File: src/rtl/run_det_ctrl_if.sv
// Control, configuration, status and serial bit-stream signals of the run-of-ones detector.
// The controller connects through the slave modport; the driving side connects through master.
interface run_det_ctrl_if #(
  parameter int RUN_W = 4,
  parameter int CNT_W = 8
);
  logic             start;
  logic             abort;
  logic [RUN_W-1:0] cfg_run;
  logic [CNT_W-1:0] cfg_target;
  logic             in_valid;
  logic             in_bit;
  logic             in_ready;
  logic             busy;
  logic             det;
  logic [CNT_W-1:0] det_cnt;
  logic             done;
  logic             err;

  modport slave (
    input  start, abort, cfg_run, cfg_target, in_valid, in_bit,
    output in_ready, busy, det, det_cnt, done, err
  );

  modport master (
    output start, abort, cfg_run, cfg_target, in_valid, in_bit,
    input  in_ready, busy, det, det_cnt, done, err
  );
endinterface

File: src/rtl/run_det_ctrl.sv
// Sequencing controller for a serial run-of-ones detector with a detection target count.
// Define RUN_DET_OVERLAP_EN for overlapping detection (run counter saturates after a hit).
module run_det_ctrl #(
  parameter int RUN_W = 4,
  parameter int CNT_W = 8
) (
  input  logic          clk,
  input  logic          rst,
  run_det_ctrl_if.slave bus
);

  typedef enum logic [1:0] {
    IDLE = 2'd0,
    RUN  = 2'd1,
    DONE = 2'd2
  } state_t;

  state_t           state_q, state_d;
  logic [RUN_W-1:0] run_cnt_q, run_cnt_d;
  logic [CNT_W-1:0] det_cnt_q, det_cnt_d;
  logic [RUN_W-1:0] cfg_run_q, cfg_run_d;
  logic [CNT_W-1:0] cfg_tgt_q, cfg_tgt_d;
  logic             det_q, det_d;
  logic             err_q, err_d;

  logic             cfg_ok;
  logic             accept;
  logic [RUN_W:0]   run_inc;
  logic [CNT_W-1:0] det_inc;
  logic             hit;
  logic [RUN_W-1:0] run_after_hit;

  assign cfg_ok  = (|bus.cfg_run) & (|bus.cfg_target);
  assign accept  = bus.in_valid & (state_q == RUN);
  assign run_inc = {1'b0, run_cnt_q} + {{RUN_W{1'b0}}, 1'b1};
  assign det_inc = det_cnt_q + {{(CNT_W-1){1'b0}}, 1'b1};

`ifdef RUN_DET_OVERLAP_EN
  // Counter sits at the run length after a hit, so each further 1 also hits.
  assign hit           = (run_inc >= {1'b0, cfg_run_q});
  assign run_after_hit = cfg_run_q;
`else
  assign hit           = (run_inc == {1'b0, cfg_run_q});
  assign run_after_hit = '0;
`endif

  always_comb begin
    state_d   = state_q;
    run_cnt_d = run_cnt_q;
    det_cnt_d = det_cnt_q;
    cfg_run_d = cfg_run_q;
    cfg_tgt_d = cfg_tgt_q;
    det_d     = 1'b0;
    err_d     = 1'b0;

    case (state_q)
      IDLE, DONE: begin
        if (bus.abort) begin
          if (state_q == DONE) begin
            state_d   = IDLE;
            run_cnt_d = '0;
          end
        end else if (bus.start) begin
          if (cfg_ok) begin
            cfg_run_d = bus.cfg_run;
            cfg_tgt_d = bus.cfg_target;
            run_cnt_d = '0;
            det_cnt_d = '0;
            state_d   = RUN;
          end else begin
            err_d   = 1'b1;
            state_d = IDLE;
          end
        end
      end

      RUN: begin
        if (bus.abort) begin
          state_d   = IDLE;
          run_cnt_d = '0;
        end else if (accept) begin
          if (!bus.in_bit) begin
            run_cnt_d = '0;
          end else if (hit) begin
            det_d     = 1'b1;
            det_cnt_d = det_inc;
            run_cnt_d = run_after_hit;
            if (det_inc == cfg_tgt_q) begin
              state_d = DONE;
            end
          end else begin
            run_cnt_d = run_inc[RUN_W-1:0];
          end
        end
      end

      default: begin
        state_d   = IDLE;
        run_cnt_d = '0;
      end
    endcase
  end

  always_ff @(posedge clk or negedge rst) begin
    if (!rst) begin
      state_q   <= IDLE;
      run_cnt_q <= '0;
      det_cnt_q <= '0;
      det_q     <= 1'b0;
      err_q     <= 1'b0;
    end else begin
      state_q   <= state_d;
      run_cnt_q <= run_cnt_d;
      det_cnt_q <= det_cnt_d;
      det_q     <= det_d;
      err_q     <= err_d;
    end
  end

  // Config is only meaningful after an accepted start, so it carries no reset.
  always_ff @(posedge clk) begin
    cfg_run_q <= cfg_run_d;
    cfg_tgt_q <= cfg_tgt_d;
  end

  assign bus.in_ready = (state_q == RUN);
  assign bus.busy     = (state_q == RUN);
  assign bus.done     = (state_q == DONE);
  assign bus.det      = det_q;
  assign bus.det_cnt  = det_cnt_q;
  assign bus.err      = err_q;

endmodule
File: src/flat_wrapper.sv
// flat-port wrapper written by rule: the top's interface ports become plain ports
module run_det_ctrl_flat 
#(
  parameter int RUN_W = 4,
  parameter int CNT_W = 8
)
  (clk, rst, bus_start, bus_abort, bus_cfg_run, bus_cfg_target, bus_in_valid, bus_in_bit, bus_in_ready, bus_busy, bus_det, bus_det_cnt, bus_done, bus_err);
  run_det_ctrl_if #(.RUN_W(RUN_W), .CNT_W(CNT_W)) bus_i ();
  input  logic clk;
  input  logic rst;
  input wire logic [$bits(bus_i.start)-1:0] bus_start;
  input wire logic [$bits(bus_i.abort)-1:0] bus_abort;
  input wire logic [$bits(bus_i.cfg_run)-1:0] bus_cfg_run;
  input wire logic [$bits(bus_i.cfg_target)-1:0] bus_cfg_target;
  input wire logic [$bits(bus_i.in_valid)-1:0] bus_in_valid;
  input wire logic [$bits(bus_i.in_bit)-1:0] bus_in_bit;
  output wire logic [$bits(bus_i.in_ready)-1:0] bus_in_ready;
  output wire logic [$bits(bus_i.busy)-1:0] bus_busy;
  output wire logic [$bits(bus_i.det)-1:0] bus_det;
  output wire logic [$bits(bus_i.det_cnt)-1:0] bus_det_cnt;
  output wire logic [$bits(bus_i.done)-1:0] bus_done;
  output wire logic [$bits(bus_i.err)-1:0] bus_err;
  assign bus_i.start = bus_start;
  assign bus_i.abort = bus_abort;
  assign bus_i.cfg_run = bus_cfg_run;
  assign bus_i.cfg_target = bus_cfg_target;
  assign bus_i.in_valid = bus_in_valid;
  assign bus_i.in_bit = bus_in_bit;
  assign bus_in_ready = bus_i.in_ready;
  assign bus_busy = bus_i.busy;
  assign bus_det = bus_i.det;
  assign bus_det_cnt = bus_i.det_cnt;
  assign bus_done = bus_i.done;
  assign bus_err = bus_i.err;
  run_det_ctrl #(.RUN_W(RUN_W), .CNT_W(CNT_W)) u_core (.clk(clk), .rst(rst), .bus(bus_i));
endmodule
File: config.mk
export PLATFORM = ihp-sg13g2
export DESIGN_NAME = run_det_ctrl_flat
export DESIGN_NICKNAME = d
export VERILOG_FILES = /design/src/rtl/run_det_ctrl_if.sv /design/src/rtl/run_det_ctrl.sv /design/src/flat_wrapper.sv
export SDC_FILE = /design/constraint.sdc
export NUM_CORES = 1
export LEC_CHECK = 0
export ABC_AREA = 1
export BUFFER_PORTS_ARGS = -buffer_cell sg13g2_buf_2
export CORE_MARGIN = 35
export CORE_UTILIZATION = 35
export CTS_BUF_LIST = sg13g2_buf_16
export DETAILED_ROUTE_END_ITERATION = 8
export PLACE_DENSITY = 0.61
export SLEW_MARGIN = 15
export SYNTH_ARGS = -nofsm -noshare
export SYNTH_HDL_FRONTEND = slang
export SYNTH_SLANG_ARGS = --single-unit
File: constraint.sdc
create_clock -name clk -period 2.3 [get_ports clk]
set_input_delay 0 -clock clk [delete_from_list [all_inputs] [get_ports clk]]
set_output_delay 0 -clock clk [all_outputs]
set_load 0.02 [all_outputs]
==> metrics.csv, run 1 <==
metric,value,unit
Synth top area share,49.03,%
Core Region,7425,sq um
Antenna diodes,0,
Fin. Hold Viols,0,
WHS,0.02755,ns
Cells after DPL,219,
register area,1372,sq um
worst skew pair latency,0.14,ns
initial antenna violation count,0,
WL Metal4,9,um
Setup TNS,0,ns
Most used DFF post-synth,dfrbpq_1,
CTS hold repair buffers,0,
Worst Path Arrival,1.66,ns
status,"complete, no violations",
GP Congestion,0.4958,
setup repair after global routing missed its margin,false,
final setup violation count,0,
Final Cycle Share,72.02,%
Worst-Margin Slew,0.3533,ns
vias in the first global route,1316,
Post-Syn Area,2798,sq um
relative slew slack,85.91,%
area grow syn2layout,20.88,%
gr usage total,2.811,%
post-route core utilization,45.55,%
dominant cell type by area after synthesis,dfrbpq_1,
io pins,31,
wire length on Metal2,2273,um
Routed Antenna Nets,0,
DRC,0,
Yosys cell types,26,
routed len/inst,22.65,um
CP Data Required Time,2.31,ns
Via density,5.353,
crit-path max FO,8,
CP max stage cell,dfrbpq_1,
Setup CP Type,register to register,
Final #Nets,244,
Clock Skews,0.001765,ns
TritonCTS clock tree,built,
Synth Register Bits,28,
Vias,1199,
max-fanout violation count,0,
Die Height,159.4,um
type of the most critical hold path,input port to register,
I/O Buffers,30,
Worst Path Buf+Inv,2,
Gate Count Post-Synth,175,
DR iter-0 viols,38,
WL Metal3,2790,um
deepest clock path buffer count,2,
Overflow after GRT,0,
area of the multi-input gates,1252,sq um
share of post-route cells with drive strength above 1,19.20,%
Worst setup EP type,register,
VDD IR-drop max,10.44,mV
CTS buffer count,5,
cell area power density,520.3,nW/um^2
Post-CTS Setup Bufs,0,
Leak,268.1,nW
top cell types by occurrence after synthesis,"dfrbpq_1, nand2_1, inv_1, nand3_1, o21ai_1",
pin count of the biggest net entering global routing,9,
Cell Rows,22,
Synth area leaders,"dfrbpq_1, nand2_1, mux2_1, xnor2_1, nand3_1",
# fillers,458,
fmax,603.7,MHz
die area,25410,sq um
Final Non-Filler Cells,224,
Worst setup SP type,register,
Syn. warnings,1,
n_taps,0,
sequential area share after synthesis,49.03,%
Die W,159.4,um
hpwl dp,4304,um
total wire length after detailed routing,5074,um
DRT Pass-1 Iters,4,
Initial Util,37.68,%
syn avg cell area,15.99,sq um
H-tree levels,2,
Worst path top cell family by delay,simple AND/OR/NAND/NOR gates,
Final min period,1.656,ns
crit-path cells,"nand3_1, nand2_1, xor2_1, nand2_1, nor2_2, nand3_1, a21oi_2, buf_1, buf_1, nand3b_1, o21ai_1",
Max Cap Viol,0,
clock sinks,28,
first-pass GRT wire length,7920,um
max-slew violations,0,
Critical Path Max Stage Delay,0.23,ns
Root Buffer,buf_16,
"CTS clk-pin slew, worst paths",0.02,ns
post-CTS sizing,0,
cell families after synthesis:
kind of cell,synth area share [%]
simple gates,24.77
flops,49.03
buf+inv,5.966
compound gates,6.744
xor+xnor,6.744
mux,6.485
other cells,0.2594
flip-flops by register name (all words and copies together) (netlist names):
register / cells
u_core.bus.det: 1
u_core.bus.det_cnt: 8
u_core.bus.err: 1
u_core.cfg_run_q: 4
u_core.cfg_tgt_q: 8
u_core.run_cnt_q: 4
u_core.state_q: 2
worst paths after layout:
path                                     start                    end  slack [ns]  depth (start not counted)
hold reg to reg            u_core.cfg_tgt_q[7]    u_core.cfg_tgt_q[7]        0.30                          2
hold / removal                    bus_in_valid         u_core.bus.det        0.03                          2
setup / recovery           u_core.run_cnt_q[0]  u_core.bus.det_cnt[5]        0.64                         11
setup reg to reg           u_core.run_cnt_q[0]  u_core.bus.det_cnt[5]        0.64                         11
min in group asynchronous                  rst  u_core.bus.det_cnt[7]        0.08                          1
max in group asynchronous                  rst  u_core.bus.det_cnt[5]        1.96                          2
layer usage:
layer   global-route usage (%)  vias up  part of all wire [%]
Metal5                       0        -                     0
Metal4                       0        0                  0.18
Metal3                   5.574        4                    55
Metal2                   5.648      512                    45
Metal1                       -      683                     -
where the power goes:
group	internal [W]	switching [W]
Clock	0.000317	0.000132
Combinational	0.000190	0.000207
Sequential	0.000846	0.0000696
cells in the final DEF, fill, tap and decap left out:
cell type   n
buf_2      30
nand2_1    28
dfrbpq_1   28
inv_1      21
nand3_1    14
o21ai_1    13
tiehi      12
nor2_1     11
mux2_1     10
xnor2_1     9
nand3b_1    8
buf_1       7
buf_16      5
nor4_1      4
xor2_1      4
nor2_2      3
a21oi_1     3
a21oi_2     2
nand2b_1    2
nor2b_1     2
nand4_1     2
inv_2       1
nor3_1      1
nor3_2      1
a221oi_1    1
or2_1       1
nor2b_2     1
layout make-up:
| cell class | instances | area share (%) |
|---|---|---|
| clock buffer | 5 | 6.706 |
| inverter | 22 | 3.594 |
| multi-input combinational | 120 | 37.02 |
| sequential | 28 | 40.56 |
| tie | 12 | 2.575 |
| timing repair buffer | 37 | 9.549 |
metrics by stage:
stage / worst slack, ns / total power, W / instance area (sq um)
2_1_floorplan: 0.9929 / 0.001215 / 2878
3_3_place_gp: 0.7712 / 0.001320 / 3155
3_5_place_dp: 0.6599 / 0.001324 / 3155
4_1_cts: 0.6465 / 0.001777 / 3382
5_1_grt: 0.4671 / 0.001847 / 3382
6_report: 0.6436 / 0.001760 / 3382
Power figures use the tool's default switching activity.
==> run 2: changes to the inputs <==
Clock period 2.3 ns to 1.65 ns, I/O delays scaled along.
==> metrics.csv, run 2 (synthesis gave the netlist of run 1 again) <==
metric,value,unit,change
io pins,31,,unchanged
CTS buffer count,5,,unchanged
P_sw,0.0005754,W,+41%
CP Data Required Time,1.66,ns,-0.65 ns
post-route core utilization,46.46,%,+0.90 points
worst r2r src,u_core.run_cnt_q[0],,
sequential share of power,51.5,%,-0.5 points
Fin. Hold Viols,0,,unchanged
CP startpoint,u_core.run_cnt_q[0],,
grt peak-use layer,Metal3,,
DRC,0,,unchanged
setup repair after global routing missed its margin,false,,
WHS,0.02356,ns,-0.003991 ns
status,"complete, no violations",,
Setup CP Type,register to register,,
# fillers,467,,+2.0%
Antenna diodes,0,,unchanged
worst skew pair latency,0.14,ns,about the same
flop-to-flop setup slack,0.16,ns,-0.48 ns
area grow syn2layout,23.28,%,
Hold Crit Start,bus_in_valid,,
crit-path max FO,8,,unchanged
pin count of the biggest net entering global routing,9,,unchanged
Final #Nets,252,,+3.3%
routed len/inst,22.21,um,-1.9%
"leading cell type in the layout, fill and taps excluded",buf_2,,
Setup TNS,0,ns,unchanged
placed instance area,3157,sq um,about the same
Metal3 Usage GRT,5.627,%,+0.054 points
GP Congestion,0.4961,,about the same
hold depth,2,,unchanged
deepest clock path buffer count,2,,unchanged
Core Region,7425,sq um,unchanged
clock sinks,28,,unchanged
Global Route Metal2 Usage,5.614,%,-0.034 points
Overflow after GRT,0,,unchanged
Die W,159.4,um,unchanged
hold path endpoint,u_core.bus.det,,
relative slew slack,85.48,%,-0.43 points
Worst setup EP type,register,,
DR iter-0 viols,48,,+26%
max-slew violations,0,,unchanged
clock power share,25.1,%,-0.4 points
I/O Buffers,30,,unchanged
TritonCTS clock tree,built,,
worst setup margin,0.1614,ns,-0.4822 ns
type of the most critical hold path,input port to register,,
Worst Path Arrival,1.50,ns,-0.16 ns
die area,25410,sq um,unchanged
hpwl dp,4292,um,-0.27%
VDD IR-drop max,8.634,mV,-17%
Via density,5.375,,+0.42%
share of post-route cells with drive strength above 1,19.40,%,+0.20 points
fmax,671.8,MHz,+11%
max-fanout violation count,0,,unchanged
Comb pwr share,23.4,%,+0.9 points
total wire length after detailed routing,5153,um,+1.6%
Final Cell Area,3449,sq um,+2.0%
Worst-Margin Slew,0.3641,ns,+0.01077 ns
initial antenna violation count,0,,unchanged
Root Buffer,buf_16,,
n_taps,0,,unchanged
Vias,1247,,+4.0%
"commonest non-fill, non-tap cells in the layout","buf_2, nand2_1, dfrbpq_1, inv_1",,
gr usage total,2.818,%,+0.0076 points
Cell Rows,22,,unchanged
Routed Antenna Nets,0,,unchanged
Die Height,159.4,um,unchanged
Leak,265.3,nW,-1.0%
Reg2Reg Depth,10,,-1
Clock Skews,0.001711,ns,-0.00005357 ns
Metal4 Track Usage GR,0,%,unchanged
Int Pwr,0.001903,W,+41%
vias in the first global route,1300,,-1.2%
"worst slack, placed",0.05602,ns,-0.6039 ns
final setup violation count,0,,unchanged
Final min period,1.489,ns,-0.1678 ns
CTS hold repair buffers,0,,unchanged
"CTS clk-pin slew, worst paths",0.02,ns,about the same
Initial Util,37.68,%,unchanged
Worst R2R End,u_core.bus.det_cnt[6],,
H-tree levels,2,,unchanged
cell area power density,718.6,nW/um^2,+38%
Final Cycle Share,90.22,%,+18 points
DRT Pass-1 Iters,4,,unchanged
switching part of the total power,23.22,%,+0.054 points
Max Cap Viol,0,,unchanged
Worst setup SP type,register,,
first-pass GRT wire length,7905,um,-0.19%
==> run 2: routing by layer <==
metal	vias up	wire length, um
Metal5	-	0
Metal4	0	32
Metal3	14	2759
Metal2	530	2360
Metal1	703	-
==> run 2: layout make-up <==
type	instances	area [sq um]	share of cell area (%)
clock buffers	5	226.8	6.575
inverters	22	121.6	3.524
multi-input cells	120	1252	36.30
flip-flops and latches	28	1374	39.82
tie cells	12	87.09	2.525
repair buffers	45	388.3	11.26
==> run 2: repair_timing <==
item,4_1_cts,5_1_grt
endpoints found under the setup margin,0,7
setup buffers,0,8
gates resized for setup,0,2
==> run 2: critical path: stages (launching register included) <==
cell and delay, ns:
dfrbpq_2 0.21, nand3_1 0.17, nand2_1 0.10, xor2_1 0.11
nand2_1 0.07, nor2_2 0.09, nand3_1 0.14, a21oi_2 0.16
buf_4 0.15, buf_1 0.10, o21ai_1 0.06
==> run 2: through the flow <==
stage | instances | total power (W)
finish | 232 | 0.002479
global route | 232 | 0.002601
CTS | 224 | 0.002488
detailed placement | 219 | 0.001852
global placement | 219 | 0.001852
floorplan | 186 | 0.001693
==> run 2: how the worst max path moves through the flow <==
| stage | endpoint | slack [ns] | depth (start not counted) |
|---|---|---|---|
| 6_report | u_core.bus.det_cnt[6] | 0.16 | 10 |
| 3_5_place_dp | u_core.bus.det_cnt[5] | 0.06 | 10 |
| 4_1_cts | u_core.bus.det_cnt[6] | 0.04 | 10 |
| 2_1_floorplan | u_core.state_q[0] | 0.34 | 11 |
| 3_3_place_gp | u_core.bus.det_cnt[6] | 0.06 | 10 |
| 5_1_grt | u_core.bus.det_cnt[6] | 0.001 | 10 |
==> run 2: power by group through the flow <==
| stage | Clock, W | Combinational, W | Sequential, W |
|---|---|---|---|
| floorplan | 0 | 0.000423 | 0.00127 |
| global placement | 0 | 0.000564 | 0.00129 |
| detailed placement | 0 | 0.000564 | 0.00129 |
| CTS | 0.000641 | 0.000566 | 0.00128 |
| global route | 0.000662 | 0.000642 | 0.00130 |
| finish | 0.000622 | 0.000580 | 0.00128 |
